--- src/rtl/registered_pipeline_if.sv ---
// Handshake bundle for registered_pipeline: upstream push, downstream pop,
// synchronous flush request and the registered occupancy count.
interface registered_pipeline_if #(
  parameter int WIDTH = 32,
  parameter int DEPTH = 3
) ();

  localparam int CountWidth = $clog2(DEPTH + 1);

  logic                  i_valid;
  logic                  o_ready;
  logic [WIDTH-1:0]      i_data;
  logic                  o_valid;
  logic                  i_ready;
  logic [WIDTH-1:0]      o_data;
  logic                  i_flush;
  logic [CountWidth-1:0] o_count;

  modport slave (
    input  i_valid,
    input  i_data,
    input  i_ready,
    input  i_flush,
    output o_ready,
    output o_valid,
    output o_data,
    output o_count
  );

  modport master (
    output i_valid,
    output i_data,
    output i_ready,
    output i_flush,
    input  o_ready,
    input  o_valid,
    input  o_data,
    input  o_count
  );

endinterface

--- src/rtl/registered_pipeline.sv ---
// Elastic register pipeline: DEPTH stages with per-stage valid bits, bubble
// collapsing under backpressure, synchronous flush and a registered occupancy count.
module registered_pipeline #(
  parameter int WIDTH = 32,
  parameter int DEPTH = 3
) (
  input  logic                 i_clk,
  input  logic                 i_rst_n,
  registered_pipeline_if.slave bus
);

  localparam int CountWidth = $clog2(DEPTH + 1);

  logic [DEPTH-1:0]      stageValid_q;
  logic [DEPTH-1:0]      stageValid_d;
  logic [WIDTH-1:0]      stageData_q [DEPTH];
  logic [WIDTH-1:0]      stageData_d [DEPTH];
  logic [CountWidth-1:0] count_q;
  logic [CountWidth-1:0] count_d;

  logic [DEPTH-1:0]      stageRdy;
  logic                  readyChain;
  logic                  inReady;
  logic                  inAccept;
  logic [DEPTH-1:0]      srcValid;
  logic [WIDTH-1:0]      srcData [DEPTH];

  // A stage may load when it, or any stage between it and the output, is a bubble.
  always_comb begin
    stageRdy   = '0;
    readyChain = bus.i_ready;
    for (int k = DEPTH - 1; k >= 0; k--) begin
      readyChain  = readyChain || !stageValid_q[k];
      stageRdy[k] = readyChain;
    end
  end

  assign inReady  = stageRdy[0] && !bus.i_flush;
  assign inAccept = bus.i_valid && inReady;

  always_comb begin
    srcValid = '0;
    for (int k = 0; k < DEPTH; k++) begin
      srcData[k] = '0;
    end
    srcValid[0] = inAccept;
    srcData[0]  = bus.i_data;
    for (int k = 1; k < DEPTH; k++) begin
      srcValid[k] = stageValid_q[k-1];
      srcData[k]  = stageData_q[k-1];
    end
  end

  // Flush drops every valid bit but leaves data registers untouched.
  always_comb begin
    stageValid_d = stageValid_q;
    stageData_d  = stageData_q;
    count_d      = '0;
    if (bus.i_flush) begin
      stageValid_d = '0;
    end else begin
      for (int k = 0; k < DEPTH; k++) begin
        if (stageRdy[k]) begin
          stageValid_d[k] = srcValid[k];
          if (srcValid[k]) begin
            stageData_d[k] = srcData[k];
          end
        end
      end
    end
    for (int k = 0; k < DEPTH; k++) begin
      count_d = count_d + CountWidth'(stageValid_d[k]);
    end
  end

  always_ff @(posedge i_clk) begin
    if (!i_rst_n) begin
      stageValid_q <= '0;
      count_q      <= '0;
      for (int k = 0; k < DEPTH; k++) begin
        stageData_q[k] <= '0;
      end
    end else begin
      stageValid_q <= stageValid_d;
      stageData_q  <= stageData_d;
      count_q      <= count_d;
    end
  end

  assign bus.o_ready = inReady;
  assign bus.o_valid = stageValid_q[DEPTH-1];
  assign bus.o_data  = stageData_q[DEPTH-1];
  assign bus.o_count = count_q;

endmodule

--- src/flat_wrapper.sv ---
// flat-port wrapper written by rule: the top's interface ports become plain ports
module registered_pipeline_flat 
#(
  parameter int WIDTH = 32,
  parameter int DEPTH = 3
)
  (i_clk, i_rst_n, bus_i_valid, bus_i_data, bus_i_ready, bus_i_flush, bus_o_ready, bus_o_valid, bus_o_data, bus_o_count);
  registered_pipeline_if #(.WIDTH(WIDTH), .DEPTH(DEPTH)) bus_i ();
  input  logic i_clk;
  input  logic i_rst_n;
  input wire logic [$bits(bus_i.i_valid)-1:0] bus_i_valid;
  input wire logic [$bits(bus_i.i_data)-1:0] bus_i_data;
  input wire logic [$bits(bus_i.i_ready)-1:0] bus_i_ready;
  input wire logic [$bits(bus_i.i_flush)-1:0] bus_i_flush;
  output wire logic [$bits(bus_i.o_ready)-1:0] bus_o_ready;
  output wire logic [$bits(bus_i.o_valid)-1:0] bus_o_valid;
  output wire logic [$bits(bus_i.o_data)-1:0] bus_o_data;
  output wire logic [$bits(bus_i.o_count)-1:0] bus_o_count;
  assign bus_i.i_valid = bus_i_valid;
  assign bus_i.i_data = bus_i_data;
  assign bus_i.i_ready = bus_i_ready;
  assign bus_i.i_flush = bus_i_flush;
  assign bus_o_ready = bus_i.o_ready;
  assign bus_o_valid = bus_i.o_valid;
  assign bus_o_data = bus_i.o_data;
  assign bus_o_count = bus_i.o_count;
  registered_pipeline #(.WIDTH(WIDTH), .DEPTH(DEPTH)) u_core (.i_clk(i_clk), .i_rst_n(i_rst_n), .bus(bus_i));
endmodule
--- config.mk ---
export PLATFORM = asap7
export DESIGN_NAME = registered_pipeline_flat
export DESIGN_NICKNAME = d
export VERILOG_FILES = /design/src/rtl/registered_pipeline_if.sv /design/src/rtl/registered_pipeline.sv /design/src/flat_wrapper.sv
export SDC_FILE = /design/constraint.sdc
export NUM_CORES = 1
export LEC_CHECK = 0
export ABC_CLOCK_PERIOD_IN_PS = 200
export BUFFER_PORTS_ARGS = -buffer_cell BUFx4_ASAP7_75t_R
export CORE_MARGIN = 3
export CORE_UTILIZATION = 48
export CORNER = BC
export CTS_CLUSTER_DIAMETER = 50
export CTS_CLUSTER_SIZE = 25
export DETAILED_ROUTE_END_ITERATION = 12
export HOLD_SLACK_MARGIN = 12.0
export PLACE_DENSITY_LB_ADDON = 0.12
export SLEW_MARGIN = 25
export SYNTH_ARGS = -nofsm -noshare
export SYNTH_HDL_FRONTEND = slang
export SYNTH_SLANG_ARGS = --single-unit
--- constraint.sdc ---
# times in ps, capacitances in fF
create_clock -name i_clk -period 200 [get_ports i_clk]
set_input_delay 20 -clock i_clk [delete_from_list [all_inputs] [get_ports i_clk]]
set_output_delay 20 -clock i_clk [all_outputs]
set_load 0.5 [all_outputs]
==> out/metrics.csv, run 1 <==
stage,metric,value,unit
floorplan,area of the die,293,sq um
clocking,"Hold-fix buffers, CTS",65,
worst_setup_path,Worst setup SP type,flip-flop,
power_and_ir_drop,Tot Pwr,0.00145,W
hold_path,WHS Path Cells,4,
worst_setup_path,Critical path origin,u_core.stageValid_q[2],
power_and_ir_drop,Leakage,49.2,nW
hold_path,HP Class,in2reg,
placed_design,detailed placer's ending HPWL,759,um
drt,M3 routed WL,493,um
clocking,TritonCTS Sinks,101,
placed_design,Port Buf Inserts,72,
drt,Residual DRC,0,
sta,# setup viols final,0,
global_route,vias in the first global route,3727,
final_layout,design area,74.9,sq um
synthesis,Gate Count Post-Synth,449,
sta,max-slew violations,0,
final_layout,Layout area overhead,26.6,%
hold_path,hold_sp,bus_i_data[20],
clocking,CTS tree,built,
worst_setup_path,R2R Path End,u_core.srcData[40],
global_route,All-Layer GR Usage,0.0459,
final_layout,share of cells above drive strength 1,0.539,
clocking,"Clk Latency, worst-skew pair",48,ps
floorplan,DIE HEIGHT,17.1,um
sta,Setup Skew,3.37,ps
worst_setup_path,Worst Path Required,180,ps
synthesis,Synth Warn #,1,
clocking,post-CTS resize count,0,
drt,final WL,1110,um
final_layout,layout net count,626,
global_route,pin count of the biggest net entering global routing,46,
sta,RSZ-0062 raised after global routing,false,
final_layout,ANT cells,0,
sta,Worst Max-Slew Pin Slew,62.1,ps
clocking,post-CTS setup buffers,0,
sta,Final Hold Fails,0,
clocking,Root Buffer,BUFx4,
worst_setup_path,Reg2Reg Setup Slack,12,ps
sta,Hold WS,14.5,ps
drt,drt wl/cell,1.65,um
floorplan,Starting Density,0.495,
placed_design,DP Area,67.7,sq um
worst_setup_path,FF-to-FF Start,u_core.stageValid_q[2],
global_route,total congestion overflow,0,
placed_design,placer congestion estimate,0.506,
synthesis,sequential fraction of the synthesis area,0.498,
synthesis,syn avg cell area,0.132,sq um
floorplan,IO Pins,73,
power_and_ir_drop,pwr/cell area,19400,nW/um^2
drt,M4 wire length,118,um
outcome,status,finished clean,
clocking,"Reg clk slew, reported paths",21,ps
final_layout,fill count,644,
sta,Final TNS setup,0,ps
clocking,CTS HTree Levels,3,
worst_setup_path,CP Capture Type,primary output,
drt,vias per cell,5.92,
synthesis,mapped cell area,59.2,sq um
worst_setup_path,critical path class,reg2out,
worst_setup_path,Worst R2R Path Depth,6,
worst_setup_path,WP data arrival,174,ps
drt,vias post-DR,3990,
clocking,CTS max path bufs,2,
floorplan,Die Wd,17.1,um
flow_run,max_cap viols,0,
sta,fin crit share,0.969,
sta,Max transition margin,0.806,
drt,Routed M2 length,433,um
drt,DR pass1 iterations,4,
floorplan,Core Box Area,120,sq um
synthesis,post-synth cell types,21,
clocking,CTS buffer count,9,
floorplan,# rows,40,
sta,minimum clock period,194,ps
global_route,first-pass GRT wire length,1770,um
synthesis,Synth Register Bits,101,
drt,post-route ant nets,0,
sta,Max Freq,5160,MHz
hold_path,worst hold path endpoint,u_core.srcData[52],
final_layout,final core utilization,0.627,
synthesis,Syn Nets,486,
drt,initial DRC count,150,
power_and_ir_drop,Worst VDD drop,8.10,mV
worst_setup_path,CP max FO,4,
worst max-delay path by stage:
stage                            end  slack, ps  cells past startpoint
4_1_cts                  bus_o_ready          5                      3
3_5_place_dp      u_core.srcData[44]         21                      5
6_report                 bus_o_ready          6                      3
3_3_place_gp      u_core.srcData[45]         22                      5
5_1_grt                  bus_o_ready        0.2                      3
2_1_floorplan  u_core.bus.o_data[27]         20                      6
flip-flops by register name, indices dropped and copies added (netlist names):
name,cells
u_core.bus.o_count,2
u_core.bus.o_data,32
u_core.stageValid_q,3
u_core.srcData,64
Yosys cell counts:
master / n / area (sq um)
MAJx2: 1 / 0.131
AND2x2: 3 / 0.262
BUFx2: 13 / 0.948
NOR3x1: 1 / 0.160
NAND3x2: 1 / 0.292
BUFx4f: 6 / 0.700
OA211x2: 66 / 7.70
OR4x1: 1 / 0.102
BUFx6f: 4 / 0.583
OR4x2: 1 / 0.117
OR3x1: 3 / 0.262
NAND3x1: 1 / 0.160
DFFHQNx1: 101 / 29.5
NAND2x1: 64 / 5.60
BUFx5: 2 / 0.233
XNOR2x2: 2 / 0.321
BUFx3: 7 / 0.612
OA21x2: 67 / 6.84
INVx1: 102 / 4.46
AND3x1: 2 / 0.175
NOR2x1: 1 / 0.0875
power by group:
group          leakage (nW)  switching (W)  internal (W)
clock network          1.50       0.000247      0.000216
registers              16.5      0.0000133      0.000793
logic                  31.2      0.0000705      0.000114
per-layer routing:
metal | GRT usage | share of wire | up-vias
M3 | 0.0812 | 0.44 | 162
M6 | 0 | 0 | 0
M2 | 0.0961 | 0.39 | 2067
M7 | 0 | 0 | -
M4 | 0.0277 | 0.11 | 54
M1 | - | - | 1707
M5 | 0.0211 | 0.058 | 0
cells in the final DEF, fill, tap and decap left out:
cell / count
OR4x2: 1
BUFx3: 6
BUFx24: 1
MAJx2: 1
OA21x2: 67
BUFx6f: 9
NAND3x1: 1
OR3x1: 1
BUFx2: 76
OA211x2: 66
NAND3x2: 1
NOR3x1: 1
XNOR2x2: 2
NOR2x1: 1
NAND2x1: 64
OR3x2: 2
INVx3: 2
BUFx4: 81
BUFx4f: 2
AND2x2: 3
OR4x1: 1
AND3x1: 2
DFFHQNx1: 101
INVx1: 102
cell type report:
type	count	area, sq um	share of cell area
clock inverter	2	0.146	0.00195
tap	80	2.33	0.0311
multi-input combinational	214	22.2	0.297
clock buffer	14	1.74	0.0232
timing repair buffer	161	14.6	0.195
inverter	102	4.46	0.0595
sequential	101	29.5	0.393
critical path, cell delays in order (launching register included):
cell and delay, ps:
DFFHQNx1 50, OR4x2 40, AND2x2 18, BUFx4 18
cell families (layout without fill, tap and decap cells):
family	count (synthesis)	after routing	synth area share
buffers and inverters	134	279	0.127
AO/OA/AOI/OAI	133	133	0.246
flip-flops	101	101	0.498
XOR/XNOR	2	2	0.00542
adder cells (fa/ha/maj)	1	1	0.00222
AND/OR/NAND/NOR	78	78	0.122
through the flow:
stage	std cells	setup slack, ps
2_1_floorplan	449	19.9
3_3_place_gp	584	22.4
3_5_place_dp	584	20.8
4_1_cts	665	5.39
5_1_grt	674	0.223
6_report	674	6.26
Note: power is estimated with default switching activity, not from simulation.
==> inputs of run 2 (changes only) <==
--- a/config.mk
+++ b/config.mk
@@ -5,6 +5,7 @@
 export SDC_FILE = /design/constraint.sdc
 export NUM_CORES = 1
 export LEC_CHECK = 0
+export ABC_AREA = 1
 export ABC_CLOCK_PERIOD_IN_PS = 200
 export BUFFER_PORTS_ARGS = -buffer_cell BUFx4_ASAP7_75t_R
 export CORE_MARGIN = 3
==> run 2 against run 1 <==
Against the previous run:
- fmax rose by 1.3%
- routed wire length rose by 0.63%
- power rose by 4.5%
- clock skew fell by 0.57 ps
- via count rose by 0.40%
- area after synthesis rose by 3.8%
- hold slack got worse by 1.2 ps
- final cell count rose by 5.3%
- critical path type is now reg2reg
- clock-buffer cell count fell by 1
==> out/metrics.csv, run 2 <==
stage,metric,value,unit,change
floorplan,Core Box Area,125,sq um,was 120 sq um
final_layout,layout net count,660,,was 626
global_route,pin count of the biggest net entering global routing,40,,was 46
worst_setup_path,CP Cell Sequence,NOR2x2 > NAND3x1 > AND2x4 > NAND2x2 > BUFx10 > NOR2x1 > BUFx2 > AOI211x1,,was OR4x2 > AND2x2 > BUFx4
synthesis,Synth Register Bits,101,,unchanged
worst_setup_path,R2R Path End,u_core.srcData[48],,was u_core.srcData[40]
global_route,vias in the first global route,3927,,was 3727
clocking,Root Buffer,BUFx4,,unchanged
sta,fin crit share,0.956,,was 0.969
drt,DR pass1 iterations,5,,was 4
synthesis,post-synthesis adder-cell area fraction,0,,was 0.00222
synthesis,post-synthesis simple-gate area fraction,0.165,,was 0.122
drt,post-route ant nets,0,,unchanged
hold_path,hold_sp,bus_i_data[20],,unchanged
worst_setup_path,FF-to-FF Start,u_core.stageValid_q[2],,unchanged
power_and_ir_drop,pwr/cell area,19100,nW/um^2,was 19400 nW/um^2
final_layout,most common library cell in the layout ignoring fill and taps,INVx1,,unchanged
synthesis,cell with the most instances after synthesis,INVx1,,unchanged
clocking,CTS tree,built,,unchanged
floorplan,Die Wd,17.3,um,was 17.1 um
sta,Final Hold Fails,0,,unchanged
sta,Final TNS setup,0,ps,unchanged
placed_design,placed cells,591,,was 584
clocking,"Reg clk slew, reported paths",22,ps,was 21 ps
sta,# setup viols final,0,,unchanged
global_route,total congestion overflow,0,,unchanged
synthesis,syn avg cell area,0.135,sq um,was 0.132 sq um
final_layout,ANT cells,0,,unchanged
worst_setup_path,Worst Path Required,237,ps,was 180 ps
floorplan,area of the die,300,sq um,was 293 sq um
global_route,All-Layer GR Usage,0.0467,,was 0.0459
synthesis,Syn Nets,492,,was 486
worst_setup_path,Reg2Reg Setup Slack,9,ps,was 12 ps
final_layout,most frequent cells in the layout,"108 x INVx1, 102 x BUFx2, 100 x DFFHQNx1",,"was 102 x INVx1, 101 x DFFHQNx1, 81 x BUFx4"
clocking,"Clk Latency, worst-skew pair",49,ps,was 48 ps
synthesis,mapped cell area,61.4,sq um,was 59.2 sq um
synthesis,Synth Flop Type,DFFHQNx1,,unchanged
floorplan,DIE HEIGHT,17.3,um,was 17.1 um
worst_setup_path,cell with the largest stage delay on the worst path,DFFHQNx2,,was DFFHQNx1
drt,Residual DRC,0,,unchanged
sta,Hold WS,13.3,ps,was 14.5 ps
flow_run,max_cap viols,0,,unchanged
placed_design,Port Buf Inserts,72,,unchanged
final_layout,max reg flops,64,,unchanged
synthesis,Gate Count Post-Synth,455,,was 449
drt,vias per cell,5.64,,was 5.92
placed_design,placer congestion estimate,0.503,,was 0.506
synthesis,sequential fraction of the synthesis area,0.479,,was 0.498
synthesis,Synth Warn #,1,,unchanged
drt,Routed M2 length,434,um,was 433 um
clocking,CTS max path bufs,2,,unchanged
drt,M3 routed WL,494,um,was 493 um
outcome,status,finished clean,,unchanged
synthesis,main combinational cell family by area after synthesis,compound AO/OA/AOI/OAI gates,,unchanged
drt,M4 wire length,101,um,was 118 um
worst_setup_path,Worst setup SP type,flip-flop,,unchanged
sta,Setup Skew,2.80,ps,was 3.37 ps
floorplan,IO Pins,73,,unchanged
final_layout,final core utilization,0.636,,was 0.627
final_layout,final non-filler cell total,710,,was 674
synthesis,Synth top area share,0.479,,was 0.498
power_and_ir_drop,Leakage,48.1,nW,was 49.2 nW
worst_setup_path,CP max stage delay,51,ps,was 50 ps
clocking,CTS HTree Levels,3,,unchanged
worst_setup_path,CP Capture Type,flip-flop,,was primary output
synthesis,post-synth cell types,21,,unchanged
sta,Max Freq,5230,MHz,was 5160 MHz
final_layout,register area,29.5,sq um,about the same
floorplan,Starting Density,0.492,,was 0.495
worst_setup_path,critical path class,reg2reg,,was reg2out
global_route,first-pass GRT wire length,1820,um,was 1770 um
worst_setup_path,Worst R2R Path Depth,8,,was 6
final_layout,fill count,670,,was 644
hold_path,worst hold path endpoint,u_core.srcData[52],,unchanged
clocking,CTS buffer count,9,,unchanged
sta,minimum clock period,191,ps,was 194 ps
final_layout,Layout area overhead,29.3,%,was 26.6%
synthesis,compound-cell area share of the yosys netlist,0.229,,was 0.246
worst_setup_path,WP data arrival,228,ps,was 174 ps
power_and_ir_drop,Worst VDD drop,10.2,mV,was 8.10 mV
clocking,TritonCTS Sinks,101,,unchanged
drt,initial DRC count,139,,was 150
placed_design,detailed placer's ending HPWL,786,um,was 759 um
sta,RSZ-0062 raised after global routing,false,,unchanged
floorplan,# rows,41,,was 40
hold_path,HP Class,in2reg,,unchanged
synthesis,post-synth top area cell,DFFHQNx1,,unchanged
power_and_ir_drop,Tot Pwr,0.00152,W,was 0.00145 W
final_layout,multi-input logic area,24.3,sq um,was 22.2 sq um
worst_setup_path,CP max FO,35,,was 4
synthesis,most common library cells after synthesis,"108 x INVx1, 101 x DFFHQNx1, 66 x NAND2x1",,"was 102 x INVx1, 101 x DFFHQNx1, 67 x OA21x2"
synthesis,xor and xnor area share after synthesis,0,,was 0.00542
sta,Max transition margin,0.819,,was 0.806
drt,vias post-DR,4006,,was 3990
drt,final WL,1120,um,was 1110 um
sta,Worst Max-Slew Pin Slew,58.0,ps,was 62.1 ps
sta,max-slew violations,0,,unchanged
synthesis,Synth area leaders,"DFFHQNx1 48%, OA211x2 12%, NAND2x1 9.4%",,"was DFFHQNx1 50%, OA211x2 13%, OA21x2 12%"
drt,drt wl/cell,1.57,um,was 1.65 um
synthesis,ys async rst share,0,,unchanged
hold_path,WHS Path Cells,5,,was 4
final_layout,share of cells above drive strength 1,0.439,,was 0.539
[run 2: area by class of cell]
class                   count  share of cell area
clock buffers              13              0.0250
clock inverters             3             0.00312
inverters                 108              0.0595
multi-input cells         216               0.305
flip-flops and latches    101               0.371
well taps                  82              0.0301
repair buffers            187               0.206
[run 2: metal layers]
layer / vias up / GRT usage / part of all wire
M1: 1772 / - / -
M7: - / 0 / 0
M2: 2031 / 0.0957 / 0.39
M5: 0 / 0.0285 / 0.077
M6: 0 / 0 / 0
M4: 56 / 0.0216 / 0.090
M3: 147 / 0.0849 / 0.44
[run 2: report_power, final]
group	internal, W	leakage, nW	switching [W]
Sequential	0.000793	16.6	0.0000195
Combinational	0.000100	29.6	0.0000769
Clock	0.000268	1.91	0.000262
Total	0.00116	48.1	0.000359
[run 2: worst max-delay path, delay by kind of cell (launching register included)]
family,cells,cell delay (ps)
compound gates,1,9
flops,1,51
buf+inv,2,42
simple gates,5,67
[run 2: timing repair]
action	4_1_cts	5_1_grt
setup buffers	0	2
endpoints found under the setup margin	0	8
endpoints found under the hold margin	37	1
hold buffers	100	1
resized for setup	0	2
[run 2: stage by stage]
| step | cell area [sq um] | setup WS, ps |
|---|---|---|
| 5_1_grt | 79.4 | 2.80 |
| 3_5_place_dp | 69.6 | 20.1 |
| 4_1_cts | 79.1 | 4.40 |
| 6_report | 79.4 | 8.77 |
| 2_1_floorplan | 61.4 | 26.6 |
| 3_3_place_gp | 69.6 | 24.9 |
[run 2: how the worst max path moves through the flow]
stage	start	end	slack, ps	cells past startpoint
6_report	u_core.stageValid_q[2]	u_core.srcData[48]	9	8
3_3_place_gp	u_core.stageValid_q[2]	u_core.srcData[49]	25	7
4_1_cts	u_core.stageValid_q[2]	u_core.srcData[47]	4	8
2_1_floorplan	u_core.stageValid_q[2]	u_core.bus.o_data[0]	27	6
3_5_place_dp	u_core.stageValid_q[2]	u_core.srcData[50]	20	7
5_1_grt	u_core.stageValid_q[2]	u_core.srcData[50]	3	8
[run 2: cells by family (layout without fill, tap and decap cells)]
family,count (synthesis),in the layout
buffers and inverters,138,311
AND/OR/NAND/NOR,110,110
AO/OA/AOI/OAI,106,106
flip-flops,101,101
==> inputs of run 3 (changes only) <==
--- a/config.mk
+++ b/config.mk
@@ -8,14 +8,17 @@
 export ABC_AREA = 1
 export ABC_CLOCK_PERIOD_IN_PS = 200
 export BUFFER_PORTS_ARGS = -buffer_cell BUFx4_ASAP7_75t_R
+export CELL_PAD_IN_SITES_DETAIL_PLACEMENT = 1
+export CELL_PAD_IN_SITES_GLOBAL_PLACEMENT = 2
 export CORE_MARGIN = 3
-export CORE_UTILIZATION = 48
+export CORE_UTILIZATION = 37
 export CORNER = BC
 export CTS_CLUSTER_DIAMETER = 50
 export CTS_CLUSTER_SIZE = 25
 export DETAILED_ROUTE_END_ITERATION = 12
 export HOLD_SLACK_MARGIN = 12.0
 export PLACE_DENSITY_LB_ADDON = 0.12
+export SKIP_LAST_GASP = 1
 export SLEW_MARGIN = 25
 export SYNTH_ARGS = -nofsm -noshare
 export SYNTH_HDL_FRONTEND = slang
==> run 3 against run 2 <==
Against the previous run:
- first-iteration DRC count decreased by 25%
- via count increased by 1.0%
- flip-flop and latch count unchanged
- die area increased by 19%
- worst setup slack got worse by 1.6 ps
- final cell count increased by 0.99%
- global-route usage decreased by 0.31 points
- clock skew increased by 0.81 ps
- routed wire length increased by 13%
==> out/metrics.csv, run 3 (same netlist as run 2, synthesis figures left out) <==
stage,metric,value,unit,change
floorplan,IO Pins,73,,unchanged
sta,minimum clock period,193,ps,was 191 ps
clocking,"Clk Latency, worst-skew pair",49,ps,about the same
drt,final WL,1260,um,was 1120 um
worst_setup_path,WP data arrival,234,ps,was 228 ps
final_layout,most frequent cells in the layout,"108 x INVx1, 101 x BUFx2, 100 x DFFHQNx1",,"was 108 x INVx1, 102 x BUFx2, 100 x DFFHQNx1"
sta,Worst Max-Slew Pin Slew,68.7,ps,was 58.0 ps
drt,post-route ant nets,0,,unchanged
floorplan,Starting Density,0.385,,was 0.492
final_layout,Layout area overhead,28.4,%,was 29.3%
sta,Final TNS setup,0,ps,unchanged
worst_setup_path,CP max FO,14,,was 35
sta,Max transition margin,0.785,,was 0.819
sta,Max Freq,5190,MHz,was 5230 MHz
drt,M3 routed WL,574,um,was 494 um
drt,drt wl/cell,1.76,um,was 1.57 um
clocking,TritonCTS Sinks,101,,unchanged
final_layout,share of cells above drive strength 1,0.437,,was 0.439
floorplan,Core Box Area,160,sq um,was 125 sq um
drt,Routed M2 length,530,um,was 434 um
placed_design,DP Area,69.9,sq um,was 69.6 sq um
sta,# setup viols final,0,,unchanged
power_and_ir_drop,Leakage,47.1,nW,was 48.1 nW
final_layout,ANT cells,0,,unchanged
clocking,"Reg clk slew, reported paths",21,ps,was 22 ps
sta,Final Hold Fails,0,,unchanged
drt,Residual DRC,0,,unchanged
worst_setup_path,Worst setup SP type,flip-flop,,unchanged
floorplan,area of the die,357,sq um,was 300 sq um
final_layout,layout net count,658,,was 660
floorplan,Die Wd,18.9,um,was 17.3 um
clocking,Root Buffer,BUFx4,,unchanged
placed_design,detailed placer's ending HPWL,874,um,was 786 um
global_route,vias in the first global route,4162,,was 3927
sta,Setup Skew,3.62,ps,was 2.80 ps
global_route,first-pass GRT wire length,2020,um,was 1820 um
floorplan,# rows,46,,was 41
final_layout,max reg flops,64,,unchanged
drt,M4 wire length,76,um,was 101 um
drt,initial DRC count,104,,was 139
final_layout,design area,78.9,sq um,was 79.4 sq um
worst_setup_path,Worst Path Required,241,ps,was 237 ps
floorplan,DIE HEIGHT,18.9,um,was 17.3 um
sta,RSZ-0062 raised after global routing,false,,unchanged
sta,fin crit share,0.964,,was 0.956
drt,vias per cell,5.64,,about the same
clocking,CTS tree,built,,unchanged
final_layout,most common library cell in the layout ignoring fill and taps,INVx1,,unchanged
clocking,CTS max path bufs,2,,unchanged
worst_setup_path,critical path class,reg2reg,,unchanged
sta,max-slew violations,0,,unchanged
drt,DR pass1 iterations,3,,was 5
clocking,CTS HTree Levels,3,,unchanged
drt,vias post-DR,4047,,was 4006
outcome,status,finished clean,,unchanged
global_route,pin count of the biggest net entering global routing,44,,was 40
power_and_ir_drop,pwr/cell area,18100,nW/um^2,was 19100 nW/um^2
power_and_ir_drop,Worst VDD drop,4.50,mV,was 10.2 mV
worst_setup_path,CP Capture Type,flip-flop,,unchanged
clocking,CTS buffer count,9,,unchanged
global_route,All-Layer GR Usage,0.0436,,was 0.0467
placed_design,Port Buf Inserts,72,,unchanged
global_route,total congestion overflow,0,,unchanged
placed_design,placer congestion estimate,0.526,,was 0.503
hold_path,HP Class,in2reg,,unchanged
flow_run,max_cap viols,0,,unchanged
==> run 3: worst paths after layout <==
kind,to,depth (start not counted),startpoint,slack (ps)
max reg2reg,u_core.srcData[63],9,u_core.stageValid_q[0],7
min reg2reg,u_core.srcData[47],1,u_core.srcData[47],40
min,u_core.srcData[45],5,bus_i_data[13],15
max,u_core.srcData[63],9,u_core.stageValid_q[0],7
==> run 3: layout make-up <==
cell class	count	area, sq um
fillers	1112	80.7
flip-flops and latches	101	29.5
multi-input cells	216	24.3
repair buffers	185	16.1
inverters	108	4.72
well taps	92	2.68
clock buffers	15	1.65
==> run 3: worst max-delay path, stage by stage, from the launching register on <==
cell and delay (ps):
DFFHQNx1 46, INVx1 17, NAND3x1 15, AND2x4 19, NAND2x2 12, BUFx4f 25, OAI21x1 9, BUFx2 16
AOI21x1 8, BUFx2 14
==> run 3: metal layers <==
layer	global-route usage	share of wire	up-vias
M5	0.0222	0.062	0
M7	0	0	-
M4	0.0184	0.060	55
M1	-	-	1767
M3	0.0822	0.46	119
M6	0	0	0
M2	0.0905	0.42	2106
==> run 3: per-stage QoR <==
stage	std cells	setup WS [ps]	total power, W	utilization	hold slack [ps]
3_3_place_gp	602	29.6	0.000981	0.438	36.2
3_5_place_dp	602	27.1	0.000982	0.438	36.4
4_1_cts	713	4.49	0.00143	0.492	12.2
6_report	717	7.21	0.00142	0.494	14.5
2_1_floorplan	455	26.6	0.000941	-	22.6
5_1_grt	717	0.144	0.00146	0.494	12.5
==> run 3: what timing repair did <==
item,4_1_cts,5_1_grt
gates resized for setup,0,2
hold buffers,96,3
endpoints found under the hold margin,37,3
endpoints found under the setup margin,0,2
setup buffers,0,1
==> run 3: power breakdown <==
group	internal (W)	leakage (nW)	switching, W
Clock	0.000190	1.26	0.000243
Combinational	0.0000991	29.3	0.0000782
Sequential	0.000793	16.6	0.0000199
Total	0.00108	47.1	0.000341
